--- config.mk ---
export PLATFORM = ihp-sg13g2
export DESIGN_NAME = mem_access
export DESIGN_NICKNAME = d
export VERILOG_FILES = /design/src/rtl/mem_access.sv
export SDC_FILE = /design/constraint.sdc
export NUM_CORES = 1
export LEC_CHECK = 0
export ABC_AREA = 1
export BUFFER_PORTS_ARGS = -buffer_cell sg13g2_buf_2
export CAP_MARGIN = 10
export CORE_ASPECT_RATIO = 0.6
export CORE_MARGIN = 22
export CORE_UTILIZATION = 58
export CTS_BUF_LIST = sg13g2_buf_2 sg13g2_buf_4 sg13g2_buf_8
export DETAILED_ROUTE_END_ITERATION = 16
export PLACE_DENSITY = 0.89
export SLEW_MARGIN = 30
export SYNTH_ARGS = -nofsm -noshare
export SYNTH_HDL_FRONTEND = slang
export SYNTH_SLANG_ARGS = --single-unit
--- constraint.sdc ---
create_clock -name clk -period 3.03 [get_ports clk]
set_input_delay 0.1515 -clock clk [delete_from_list [all_inputs] [get_ports clk]]
set_output_delay 0.1515 -clock clk [all_outputs]
set_load 0.01 [all_outputs]
--- src/rtl/mem_access.sv ---
// rtl/mem_access.sv - memory-access pipeline stage: ALU pass-through, load/store handshake, lane and extension logic
module mem_access #(
  parameter logic [4:0] OPC_LOAD  = 5'b00000,
  parameter logic [4:0] OPC_STORE = 5'b01000
) (
  input  logic        clk,
  input  logic        rst,
  input  logic        valid_i,
  input  logic [4:0]  opcode_i,
  input  logic [2:0]  funct3_i,
  input  logic [31:0] alu_result_i,
  input  logic [31:0] store_data_i,
  input  logic [4:0]  rd_addr_i,
  output logic        stall_o,
  output logic        mem_req_o,
  output logic        mem_we_o,
  output logic [31:0] mem_addr_o,
  output logic [3:0]  mem_be_o,
  output logic [31:0] mem_wdata_o,
  input  logic        mem_ack_i,
  input  logic [31:0] mem_rdata_i,
  output logic        valid_o,
  output logic [4:0]  opcode_o,
  output logic [4:0]  rd_addr_o,
  output logic        wb_en_o,
  output logic [31:0] wb_data_o,
  output logic        err_o
);

  typedef enum logic {IDLE, ACCESS} state_t;
  state_t state, state_next;

  logic        is_load, is_store, is_mem, illegal, misaligned, fault, accept;
  logic [3:0]  be;
  logic [31:0] wdata, lane, load_data;

  // Instruction context held while the transaction is in flight
  logic [4:0]  opcode_q, rd_q;
  logic [2:0]  funct3_q;
  logic [1:0]  addr_lo_q;

  assign is_load  = (opcode_i == OPC_LOAD);
  assign is_store = (opcode_i == OPC_STORE);
  assign is_mem   = is_load | is_store;
  assign accept   = (state == IDLE) & valid_i;
  assign stall_o  = (state == ACCESS);

  always_comb begin
    illegal    = 1'b0;
    misaligned = 1'b0;
    be         = 4'b1111;
    wdata      = store_data_i;
    if (is_load)
      illegal = (funct3_i == 3'b011) | (funct3_i == 3'b110) | (funct3_i == 3'b111);
    else
      illegal = funct3_i[2] | (funct3_i == 3'b011);
    case (funct3_i[1:0])
      2'b00: begin
        be    = 4'b0001 << alu_result_i[1:0];
        wdata = {4{store_data_i[7:0]}};
      end
      2'b01: begin
        be         = 4'b0011 << alu_result_i[1:0];
        wdata      = {2{store_data_i[15:0]}};
        misaligned = alu_result_i[0];
      end
      default: misaligned = (alu_result_i[1:0] != 2'b00);
    endcase
    fault = illegal | misaligned;
  end

  always_comb begin
    lane      = mem_rdata_i >> {addr_lo_q, 3'b000};
    load_data = lane;
    case (funct3_q)
      3'b000:  load_data = {{24{lane[7]}}, lane[7:0]};
      3'b001:  load_data = {{16{lane[15]}}, lane[15:0]};
      3'b100:  load_data = {24'd0, lane[7:0]};
      3'b101:  load_data = {16'd0, lane[15:0]};
      default: load_data = lane;
    endcase
  end

  always_ff @(posedge clk) begin
    if (rst) state <= IDLE;
    else     state <= state_next;
  end

  always_comb begin
    state_next = state;
    case (state)
      IDLE:    if (accept && is_mem && !fault) state_next = ACCESS;
      ACCESS:  if (mem_ack_i) state_next = IDLE;
      default: state_next = IDLE;
    endcase
  end

  always_ff @(posedge clk) begin
    if (rst) begin
      valid_o     <= 1'b0;
      opcode_o    <= 5'd0;
      rd_addr_o   <= 5'd0;
      wb_en_o     <= 1'b0;
      wb_data_o   <= 32'd0;
      err_o       <= 1'b0;
      mem_req_o   <= 1'b0;
      mem_we_o    <= 1'b0;
      mem_addr_o  <= 32'd0;
      mem_be_o    <= 4'd0;
      mem_wdata_o <= 32'd0;
      opcode_q    <= 5'd0;
      rd_q        <= 5'd0;
      funct3_q    <= 3'd0;
      addr_lo_q   <= 2'd0;
    end else begin
      valid_o <= 1'b0;
      if (accept) begin
        if (!is_mem) begin
          valid_o   <= 1'b1;
          opcode_o  <= opcode_i;
          rd_addr_o <= rd_addr_i;
          wb_en_o   <= (rd_addr_i != 5'd0);
          wb_data_o <= alu_result_i;
          err_o     <= 1'b0;
        end else if (fault) begin
          valid_o   <= 1'b1;
          opcode_o  <= opcode_i;
          rd_addr_o <= rd_addr_i;
          wb_en_o   <= 1'b0;
          wb_data_o <= 32'd0;
          err_o     <= 1'b1;
        end else begin
          mem_req_o   <= 1'b1;
          mem_we_o    <= is_store;
          mem_addr_o  <= {alu_result_i[31:2], 2'b00};
          mem_be_o    <= be;
          mem_wdata_o <= wdata;
          opcode_q    <= opcode_i;
          rd_q        <= rd_addr_i;
          funct3_q    <= funct3_i;
          addr_lo_q   <= alu_result_i[1:0];
        end
      end else if (state == ACCESS && mem_ack_i) begin
        mem_req_o <= 1'b0;
        valid_o   <= 1'b1;
        err_o     <= 1'b0;
        opcode_o  <= opcode_q;
        rd_addr_o <= rd_q;
        if (mem_we_o) begin
          wb_en_o   <= 1'b0;
          wb_data_o <= 32'd0;
        end else begin
          wb_en_o   <= (rd_q != 5'd0);
          wb_data_o <= load_data;
        end
      end
    end
  end

endmodule
==> results.py, run 1 <==
metrics = {
    "sta": {
        "slew_viol_final": 0,
        "max_slew_margin_pct": 87.02,
        "period_share_pct": 65.09,
        "finalHoldViolCount": 0,
        "max_freq_mhz": 507.0,
        "finClkSkew_ns": 0.009950,
        "tightest_slew_ns": 0.3255,
        "drv_fanout": 1,
        "min_period_ns": 1.972,
        "rsz0062_at_grt": "no",
        "report.final.setup_viol": 0,
        "final.setup.tns_ns": 0,
    },
    "critical_path": {
        "r2r_end": "mem_addr_o[11]",
        "worstSetupPathType": "flop to flop",
        "worstPathArrival_ns": 2.14,
        "worstPathMaxFanout": 8,
        "startpoint_type": "flop",
        "r2r_slack_ns": 1.06,
        "cp_data_required_time_ns": 3.20,
        "r2r_cells": 12,
        "r2r-start": "stall_o",
        "end_kind": "flop",
    },
    "run_status": {
        "violations": "fanout limit",
        "status": "finished, violations left",
    },
    "floorplanning": {
        "initial_core_util_pct": 58.47,
        "die-area_sq_um": 37060,
        "coreArea_sq_um": 21560,
        "boundaryPins": 229,
        "num_rows": 30,
        "num_tap_cells": 0,
        "die_h_microns": 158.2,
        "die_w_microns": 234.3,
    },
    "clock_tree": {
        "cts_buffer_depth": 3,
        "cts_setup_buffers": 0,
        "clkLatencyLatePin_ns": 0.30,
        "ctsResizeCount": 0,
        "h-tree-depth": 5,
        "cts_num_sinks": 129,
        "cts_buffers": 49,
        "holdBufCountCts": 0,
        "path_clk_slew_ns": 0.03,
        "root_buffer": "buf_8",
        "cts_tree": "built",
    },
    "detailed_routing": {
        "wire_per_inst_microns": 26.25,
        "via_count": 7285,
        "drt_iter0_drc": 498,
        "drt-total-wl_microns": 34300,
        "first_pass_iters": 5,
        "antenna_left": 0,
        "drc": 0,
        "drt-vias-per-instance": 5.574,
    },
    "cells_and_area": {
        "drive_above_1_share_pct": 22.34,
        "syn_to_final_growth_pct": 32.94,
        "layoutNonFillerInstCount": 1307,
        "nets": 1421,
        "antenna_cells": 0,
        "fin_util_pct": 77.73,
        "finalInstanceArea_sq_um": 16750,
    },
    "hold_path": {
        "min_to": "mem_wdata_o[6]",
        "hp-start": "store_data_i[6]",
        "min_delay_path_depth": 3,
        "hold_path_class": "input pin to flop",
    },
    "global_routing": {
        "grt_pass1_vias": 7344,
        "grt_max_degree": 17,
        "grt_pass1_wl_microns": 51190,
        "grt_antenna_before_repair": 0,
        "grt.total_usage_pct": 12.18,
        "gr-total-overflow": 0,
    },
    "power_and_ir_drop": {
        "ir_drop_mv": 5.034,
        "p_leak_nw": 406.8,
        "power.share.sequential_pct": 53.3,
        "p_comb_share_pct": 7.6,
        "switchingPower_mw": 0.7939,
        "clkPwrFrac_pct": 39.0,
        "swShare_pct": 17.73,
        "power_density_nw_per_um2": 267.2,
        "power.internal_mw": 3.682,
    },
    "logic_synthesis": {
        "synth_warnings": 1,
        "syn-cell-area_sq_um": 12600,
        "postSynthAreaPerCell_sq_um": 14.34,
        "ys_seq_area_share_pct": 50.14,
        "yosysUniqueCellTypes": 24,
        "ys_ff_latch": 129,
        "syn_inst": 879,
    },
    "placed_design": {
        "postPlaceCellArea_sq_um": 15590,
        "dp_cells": 1257,
        "dp_hpwl_microns": 28210,
        "routabilityCongestion": 0.5628,
        "portBuffers": 226,
    },
    "run": {
        "drv_cap": 0,
    },
}
-- synthesized netlist by cell type (all sizes together) --
cell,number,area share (%)
nor3,13,0.94
tielo,1,0.058
nand3,33,2.4
tiehi,1,0.058
dfrbpq,129,50
a22oi,6,0.52
a221oi,7,0.81
inv,73,3.3
nand2,137,8.0
nand2b,32,2.3
nor2,89,5.2
buf,70,5.3
a21oi,184,14
mux2,1,0.14
nor2b,10,0.72
o21ai,93,6.7
-- stage by stage --
stage	power [mW]	setup WS (ns)	hold slack [ns]
finish	4.476	1.058	0.04554
CTS	4.474	1.093	0.02897
global placement	2.724	1.162	0.2707
floorplan	2.582	1.893	0.2589
global route	4.602	0.8644	0.02724
detailed placement	2.734	1.047	0.2717
-- kinds of logic (layout without fill, tap and decap cells) --
logic type | count (synthesis) | count (layout) | share of synthesized area [%]
buffers and inverters | 143 | 442 | 8.609
AO/OA/AOI/OAI | 290 | 290 | 21.52
flip-flops | 129 | 129 | 50.14
multiplexers | 1 | 1 | 0.1440
other | 2 | 131 | 0.1152
AND/OR/NAND/NOR | 314 | 314 | 19.46
-- cells in the final DEF (no fill, tap or decap) --
cell and instances:
buf_2 226, buf_1 93, nor2_1 88, nor2_2 1, nand2_2 3, a21oi_1 178
o21ai_1 93, inv_4 1, nand2b_1 32, tiehi 129, nor2b_1 10, dfrbpq_1 129
a21oi_2 6, inv_1 67, tielo 2, buf_8 49, a22oi_1 6, nand3_1 33
mux2_1 1, inv_2 6, a221oi_1 7, nand2_1 134, nor3_1 13
-- flip-flops by register name, indices dropped and copies added, names as in the netlist --
name,cells
mem_be_o,4
valid_o,1
mem_wdata_o,32
rd_q,5
stall_o,1
mem_req_o,1
funct3_q,3
addr_lo_q,2
opcode_o,5
opcode_q,5
wb_data_o,32
rd_addr_o,5
wb_en_o,1
mem_we_o,1
err_o,1
mem_addr_o,30
-- cell type report --
| cell class | instances | area (sq um) |
|---|---|---|
| clock buffers | 49 | 1156 |
| clock inverters | 1 | 5.443 |
| fillers | 972 | 4801 |
| inverters | 73 | 413.7 |
| multi-input cells | 605 | 5184 |
| flip-flops and latches | 129 | 6320 |
| tie cells | 131 | 950.7 |
| repair buffers | 319 | 2725 |
-- how the worst max path moves through the flow --
stage / startpoint / endpoint / slack (ns) / cells past startpoint
finish: stall_o / mem_addr_o[11] / 1.06 / 12
global route: stall_o / mem_addr_o[11] / 0.86 / 12
CTS: stall_o / mem_addr_o[11] / 1.09 / 12
detailed placement: opcode_i[1] / mem_addr_o[11] / 1.05 / 13
global placement: opcode_i[1] / mem_addr_o[12] / 1.16 / 13
floorplan: funct3_i[0] / wb_data_o[26] / 1.89 / 11
-- worst max-delay path, stage by stage, from the launching register on --
cell	delay (ns)
dfrbpq_1	0.20
inv_2	0.05
nand2_2	0.10
nor2_1	0.12
nand3_1	0.18
buf_1	0.21
buf_1	0.17
buf_1	0.15
buf_1	0.16
buf_1	0.15
buf_1	0.17
o21ai_1	0.13
a21oi_1	0.05
-- power by group through the flow --
| stage | sequential (mW) | clock, mW | combinational, mW |
|---|---|---|---|
| floorplan | 2.41 | 0 | 0.173 |
| global placement | 2.40 | 0 | 0.323 |
| detailed placement | 2.40 | 0 | 0.331 |
| CTS | 2.39 | 1.75 | 0.334 |
| global route | 2.39 | 1.84 | 0.376 |
| finish | 2.39 | 1.75 | 0.342 |
-- per-layer routing --
metal   vias to the layer above  wire (microns)  GRT usage, %
Metal3                      227           16060         20.35
Metal5                        -               4             0
Metal4                        2            1329        0.2222
Metal2                     3323           16910         29.33
Metal1                     3733               -             -
Power figures use the tool's default switching activity.
==> run 2, diff against run 1 <==
--- a/config.mk
+++ b/config.mk
@@ -10,10 +10,10 @@
 export CAP_MARGIN = 10
 export CORE_ASPECT_RATIO = 0.6
 export CORE_MARGIN = 22
-export CORE_UTILIZATION = 58
+export CORE_UTILIZATION = 54
 export CTS_BUF_LIST = sg13g2_buf_2 sg13g2_buf_4 sg13g2_buf_8
 export DETAILED_ROUTE_END_ITERATION = 16
-export PLACE_DENSITY = 0.89
+export PLACE_DENSITY = 0.84
 export SLEW_MARGIN = 30
 export SYNTH_ARGS = -nofsm -noshare
 export SYNTH_HDL_FRONTEND = slang
==> constraint.sdc (replaced) <==
create_clock -name clk -period 2 [get_ports clk]
set_input_delay 0.1 -clock clk [delete_from_list [all_inputs] [get_ports clk]]
set_output_delay 0.1 -clock clk [all_outputs]
set_load 0.01 [all_outputs]
==> results.py, run 2 (same netlist as run 1, synthesis figures left out) <==
metrics = {
    "run_status": {
        "status": "finished, violations left",
        "violations": "fanout limit",
    },
    "global_routing": {
        "grt_max_degree": 17,
        "grt_antenna_before_repair": 0,
        "grt.total_usage_pct": 11.31,
        "grt_pass1_vias": 7321,
        "grt_pass1_wl_microns": 50580,
        "gr-total-overflow": 0,
    },
    "cells_and_area": {
        "nets": 1431,
        "seqCellArea_sq_um": 6320,
        "antenna_cells": 0,
        "syn_to_final_growth_pct": 34.39,
        "fillers": 1138,
        "multi_input_area_sq_um": 5184,
        "top_regs": "mem_wdata_o (32), wb_data_o (32), mem_addr_o (30)",
        "final_cell_mix": "buf_2 (233), a21oi_1 (178), nand2_1 (134)",
        "drive_above_1_share_pct": 22.78,
        "final_common_cell": "buf_2",
    },
    "placed_design": {
        "dp_hpwl_microns": 28000,
        "routabilityCongestion": 0.5637,
        "portBuffers": 226,
        "dp_slack_ns": 0.4207,
    },
    "clock_tree": {
        "h-tree-depth": 5,
        "cts_buffer_depth": 3,
        "cts_tree": "built",
        "clkLatencyLatePin_ns": 0.30,
        "path_clk_slew_ns": 0.02,
        "cts_buffers": 49,
        "cts_setup_buffers": 0,
        "cts_num_sinks": 129,
        "root_buffer": "buf_8",
        "ctsResizeCount": 0,
    },
    "run": {
        "drv_cap": 0,
    },
    "detailed_routing": {
        "via_count": 7223,
        "drt_iter0_drc": 499,
        "wl_metal4_microns": 1066,
        "drt-vias-per-instance": 5.484,
        "wire_per_inst_microns": 26.04,
        "antenna_left": 0,
        "wl_metal3_microns": 15700,
        "drt-total-wl_microns": 34290,
        "drc": 0,
        "first_pass_iters": 4,
        "wl_metal2_microns": 17510,
    },
    "floorplanning": {
        "boundaryPins": 229,
        "num_tap_cells": 0,
        "die-area_sq_um": 39160,
        "initial_core_util_pct": 54.65,
        "die_w_microns": 241.2,
        "num_rows": 31,
        "coreArea_sq_um": 23060,
        "die_h_microns": 162.3,
    },
    "sta": {
        "fin_ws_ns": 0.3908,
        "final.setup.tns_ns": 0,
        "report.final.setup_viol": 0,
        "max_freq_mhz": 621.4,
        "slew_viol_final": 0,
        "max_slew_margin_pct": 87.35,
        "period_share_pct": 80.46,
        "min_period_ns": 1.609,
        "drv_fanout": 1,
        "tightest_slew_ns": 0.3171,
        "finClkSkew_ns": 0.008119,
        "finalHoldViolCount": 0,
        "rsz0062_at_grt": "no",
    },
    "power_and_ir_drop": {
        "fin_total_pwr_mw": 6.783,
        "ir_drop_mv": 12.57,
        "p_leak_nw": 479.9,
        "power_density_nw_per_um2": 400.5,
    },
    "critical_path": {
        "worstPathMaxFanout": 8,
        "end_kind": "flop",
        "cp_data_required_time_ns": 2.17,
        "worstSetupPathType": "flop to flop",
        "startpoint_type": "flop",
        "worstPathArrival_ns": 1.78,
    },
    "hold_path": {
        "hold_path_class": "input pin to flop",
    },
}
[run 2: cell count changes in the layout (fill, tap and decap cells not counted)]
cell	delta
dlygate4sd3_1	+10
buf_1	-8
buf_4	+1
buf_2	+7
[run 2: metal layers]
metal | share of wire, % | track usage, %
Metal2 | 51 | 27.13
Metal3 | 46 | 18.96
Metal4 | 3.1 | 0.06803
Metal5 | 0.029 | 0
[run 2: worst paths after layout]
check | from | end | slack, ns | depth (start not counted)
max | stall_o | mem_addr_o[9] | 0.39 | 10
min | store_data_i[6] | mem_wdata_o[6] | 0.02 | 3
max reg2reg | stall_o | mem_addr_o[9] | 0.39 | 10
min reg2reg | mem_addr_o[29] | mem_addr_o[29] | 0.28 | 2
[run 2: through the flow]
stage | hold slack, ns | cells | area, sq um | util [%]
floorplan | 0.2099 | 1008 | 13540 | -
global placement | 0.2721 | 1257 | 15610 | 67.70
detailed placement | 0.2790 | 1257 | 15610 | 67.70
CTS | 0.0006068 | 1315 | 16900 | 73.30
global route | 0.003988 | 1317 | 16940 | 73.45
finish | 0.01988 | 1317 | 16940 | 73.45
[run 2: area by class of cell]
cell class,count,area share (%)
Clock inverter,1,0.03214
Multi-Input combinational cell,605,30.61
Timing Repair Buffer,329,17.17
Clock buffer,49,6.824
Inverter,73,2.442
Sequential cell,129,37.31
Tie cell,131,5.613
[run 2: where the power goes]
group | total (mW) | internal [mW] | switching [mW]
registers | 3.62 | 3.59 | 0.0264
logic | 0.529 | 0.212 | 0.317
clock network | 2.64 | 1.79 | 0.849
[run 2: worst max-delay path, cell delays in order (launching register included)]
cell and delay (ns):
dfrbpq_1 0.19, inv_2 0.05, nand2_2 0.09, nor2_1 0.11
nand3_1 0.21, buf_2 0.18, buf_1 0.14, buf_1 0.16
buf_1 0.17, o21ai_1 0.13, a21oi_1 0.05
[run 2: repair_timing]
item / CTS / global route
endpoints found under the setup margin: 0 / 0
hold buffers: 8 / 2
endpoints found under the hold margin: 11 / 2
==> run 3, diff against run 2 <==
--- a/config.mk
+++ b/config.mk
@@ -5,15 +5,15 @@
 export SDC_FILE = /design/constraint.sdc
 export NUM_CORES = 1
 export LEC_CHECK = 0
-export ABC_AREA = 1
+export ABC_AREA = 0
 export BUFFER_PORTS_ARGS = -buffer_cell sg13g2_buf_2
 export CAP_MARGIN = 10
 export CORE_ASPECT_RATIO = 0.6
 export CORE_MARGIN = 22
-export CORE_UTILIZATION = 54
+export CORE_UTILIZATION = 49
 export CTS_BUF_LIST = sg13g2_buf_2 sg13g2_buf_4 sg13g2_buf_8
 export DETAILED_ROUTE_END_ITERATION = 16
-export PLACE_DENSITY = 0.84
+export PLACE_DENSITY = 0.8
 export SLEW_MARGIN = 30
 export SYNTH_ARGS = -nofsm -noshare
 export SYNTH_HDL_FRONTEND = slang
==> constraint.sdc (replaced) <==
create_clock -name clk -period 1.41 [get_ports clk]
set_input_delay 0.0705 -clock clk [delete_from_list [all_inputs] [get_ports clk]]
set_output_delay 0.0705 -clock clk [all_outputs]
set_load 0.01 [all_outputs]
==> results.py, run 3 <==
metrics = {
    "hold_path": {
        "hold_path_class": "input pin to flop",
        "min_delay_path_depth": 3,
        "hp-start": "alu_result_i[0]",
        "min_to": "addr_lo_q[0]",
    },
    "critical_path": {
        "r2r_cells": 7,
        "worstPathCellList": "dlygate4sd3_1, buf_2, nor4_1, or2_1, and3_2, buf_1, buf_2, a221oi_1, a221oi_1",
        "r2r-start": "funct3_q[0]",
        "r2r_slack_ns": 0.06,
        "worstPathArrival_ns": 1.49,
        "startpoint_type": "input pin",
        "cpPeakStageDelay_ns": 0.36,
        "worstPathMaxFanout": 8,
        "cp_slowest_cell": "dlygate4sd3_1",
        "setup.worst_path.start": "funct3_i[2]",
        "r2r_end": "wb_data_o[21]",
        "cp_data_required_time_ns": 1.54,
        "end_kind": "flop",
        "worstSetupPathType": "input pin to flop",
    },
    "logic_synthesis": {
        "ys_seq_area_share_pct": 49.04,
        "yosysUniqueCellTypes": 35,
        "ys_top_cells_by_area": "dfrbpq_1 (49%), nand2_1 (7.9%), a21oi_1 (7.3%), mux2_1 (5.3%), a221oi_1 (4.7%)",
        "synth_commonest_cells": "nand2_1 (140), dfrbpq_1 (129), a21oi_1 (103), nor3_1 (67), nor2_1 (45)",
        "syn_inst": 785,
        "yosysTopAreaCell": "dfrbpq_1",
        "postSynthAreaPerCell_sq_um": 16.42,
        "synth_most_common_cell": "nand2_1",
        "synth_top_area_share_pct": 49.04,
        "synth_warnings": 1,
        "syn-cell-area_sq_um": 12890,
        "synth-main-ff-cell": "dfrbpq_1",
        "ys_ff_latch": 129,
    },
    "sta": {
        "tightest_slew_ns": 0.2417,
        "max_slew_margin_pct": 90.36,
        "finClkSkew_ns": 0.006591,
        "report.final.setup_viol": 0,
        "rsz0062_at_grt": "yes",
        "max_freq_mhz": 737.1,
        "slew_viol_final": 0,
        "drv_fanout": 1,
        "finalHoldViolCount": 0,
        "min_period_ns": 1.357,
        "period_share_pct": 96.22,
    },
    "clock_tree": {
        "cts_tree": "built",
        "cts_buffer_depth": 3,
        "cts_num_sinks": 129,
        "clkLatencyLatePin_ns": 0.30,
        "root_buffer": "buf_8",
        "path_clk_slew_ns": 0.02,
        "h-tree-depth": 5,
        "cts_buffers": 49,
    },
    "detailed_routing": {
        "drt_iter0_drc": 372,
        "wl_metal4_microns": 1445,
        "wire_per_inst_microns": 28.68,
        "drt-total-wl_microns": 36910,
        "via_count": 7403,
        "drt-vias-per-instance": 5.752,
        "drc": 0,
        "first_pass_iters": 4,
        "wl_metal3_microns": 17090,
        "wl_metal2_microns": 18320,
        "antenna_left": 0,
    },
    "cells_and_area": {
        "drive_above_1_share_pct": 25.72,
        "top_regs": "mem_wdata_o (32), wb_data_o (32), mem_addr_o (30)",
        "finalInstanceArea_sq_um": 18200,
        "antenna_cells": 0,
        "multi_input_area_sq_um": 5652,
        "fillers": 1267,
        "seqCellArea_sq_um": 6321,
        "nets": 1401,
        "final_cell_mix": "buf_2 (249), nand2_1 (139), tiehi (129)",
        "syn_to_final_growth_pct": 41.22,
        "final_common_cell": "buf_2",
    },
    "global_routing": {
        "grt_antenna_before_repair": 0,
        "grtUsagemetal2_pct": 26.58,
        "metal4_usage_pct": 0.2491,
        "gr-total-overflow": 0,
        "grt.total_usage_pct": 11.20,
        "use_metal3_pct": 18.89,
        "grt_pass1_vias": 7735,
        "grt_pass1_wl_microns": 55030,
        "grt_max_degree": 17,
        "gr-max-usage-layer": "Metal2",
    },
    "floorplanning": {
        "initial_core_util_pct": 49.37,
        "num_rows": 33,
        "boundaryPins": 229,
        "die_h_microns": 169.6,
        "die_w_microns": 253.4,
        "die-area_sq_um": 42980,
        "num_tap_cells": 0,
        "coreArea_sq_um": 26110,
    },
    "run": {
        "drv_cap": 0,
    },
    "power_and_ir_drop": {
        "p_leak_nw": 619.6,
        "ir_drop_mv": 23.21,
        "power_density_nw_per_um2": 536.3,
        "fin_total_pwr_mw": 9.760,
    },
    "placed_design": {
        "dp_hpwl_microns": 29140,
        "postPlaceCellArea_sq_um": 16170,
        "portBuffers": 226,
        "routabilityCongestion": 0.5522,
    },
    "run_status": {
        "status": "finished, violations left",
        "violations": "fanout limit",
    },
}
==> run 3: logic make-up (layout without fill, tap and decap cells) <==
group                  after synthesis  in the layout  synth area share, %
DFF                                129            129                49.04
AOI/OAI and AO/OA                  184            184                14.89
buffers and inverters              100            473                7.096
and+or+nand+nor                    324            324                21.15
muxes                               46             46                7.715
other                                2            131               0.1126
==> run 3: repair_timing <==
| item | 4_1_cts | 5_1_grt |
|---|---|---|
| setup endpoints to repair | 26 | 36 |
| setup buffers | 2 | 5 |
| hold endpoints to repair | 48 | 0 |
| hold buffers | 47 | 0 |
| gates resized for setup | 2 | 12 |
| pin swaps | 0 | 4 |
==> run 3: report_power, final <==
part / internal (mW) / switching [mW]
registers: 5.09 / 0.0382
clock network: 2.54 / 1.24
logic: 0.410 / 0.447
==> run 3: worst max-delay path by stage <==
| stage | to | slack [ns] |
|---|---|---|
| after floorplan | wb_data_o[10] | 0.24 |
| after global placement | wb_data_o[13] | 0.04 |
| after detailed placement | wb_data_o[10] | -0.16 |
| after CTS | wb_data_o[31] | 0.0003 |
| after global routing | wb_data_o[28] | -0.009 |
| final | wb_data_o[21] | 0.05 |
==> run 3: stage by stage <==
| step | instances | worst slack [ns] | utilization (%) | hold WS (ns) | TNS (ns) |
|---|---|---|---|---|---|
| final | 1287 | 0.05329 | 69.72 | 0.04500 | 0 |
| after global routing | 1287 | -0.008874 | 69.72 | 0.02438 | -0.01174 |
| after CTS | 1282 | 0.0002798 | 69.41 | 0.02594 | 0 |
| after detailed placement | 1183 | -0.1613 | 61.94 | 0.2553 | -1.216 |
| after global placement | 1181 | 0.04083 | 61.88 | 0.2491 | 0 |
| after floorplan | 914 | 0.2385 | - | 0.1763 | 0 |
==> run 3: area by class of cell <==
| type | count | area share (%) |
|---|---|---|
| inverter | 24 | 0.7377 |
| sequential | 129 | 34.73 |
| multi-input combinational | 554 | 31.05 |
| clock inverter | 1 | 0.02991 |
| tie | 131 | 5.224 |
| timing repair buffer | 399 | 21.87 |
| clock buffer | 49 | 6.350 |
==> run 3: routing by layer <==
layer,part of all wire [%],up-vias
Metal4,3.9,9
Metal1,-,3746
Metal2,50,3416
Metal3,46,232
Metal5,0.15,-
==> run 3: worst max-delay path: cells and delay by family <==
kind                   cells  cell delay, ns
buffers and inverters      4            0.67
AND/OR/NAND/NOR            3            0.48
AO/OA/AOI/OAI              2            0.27
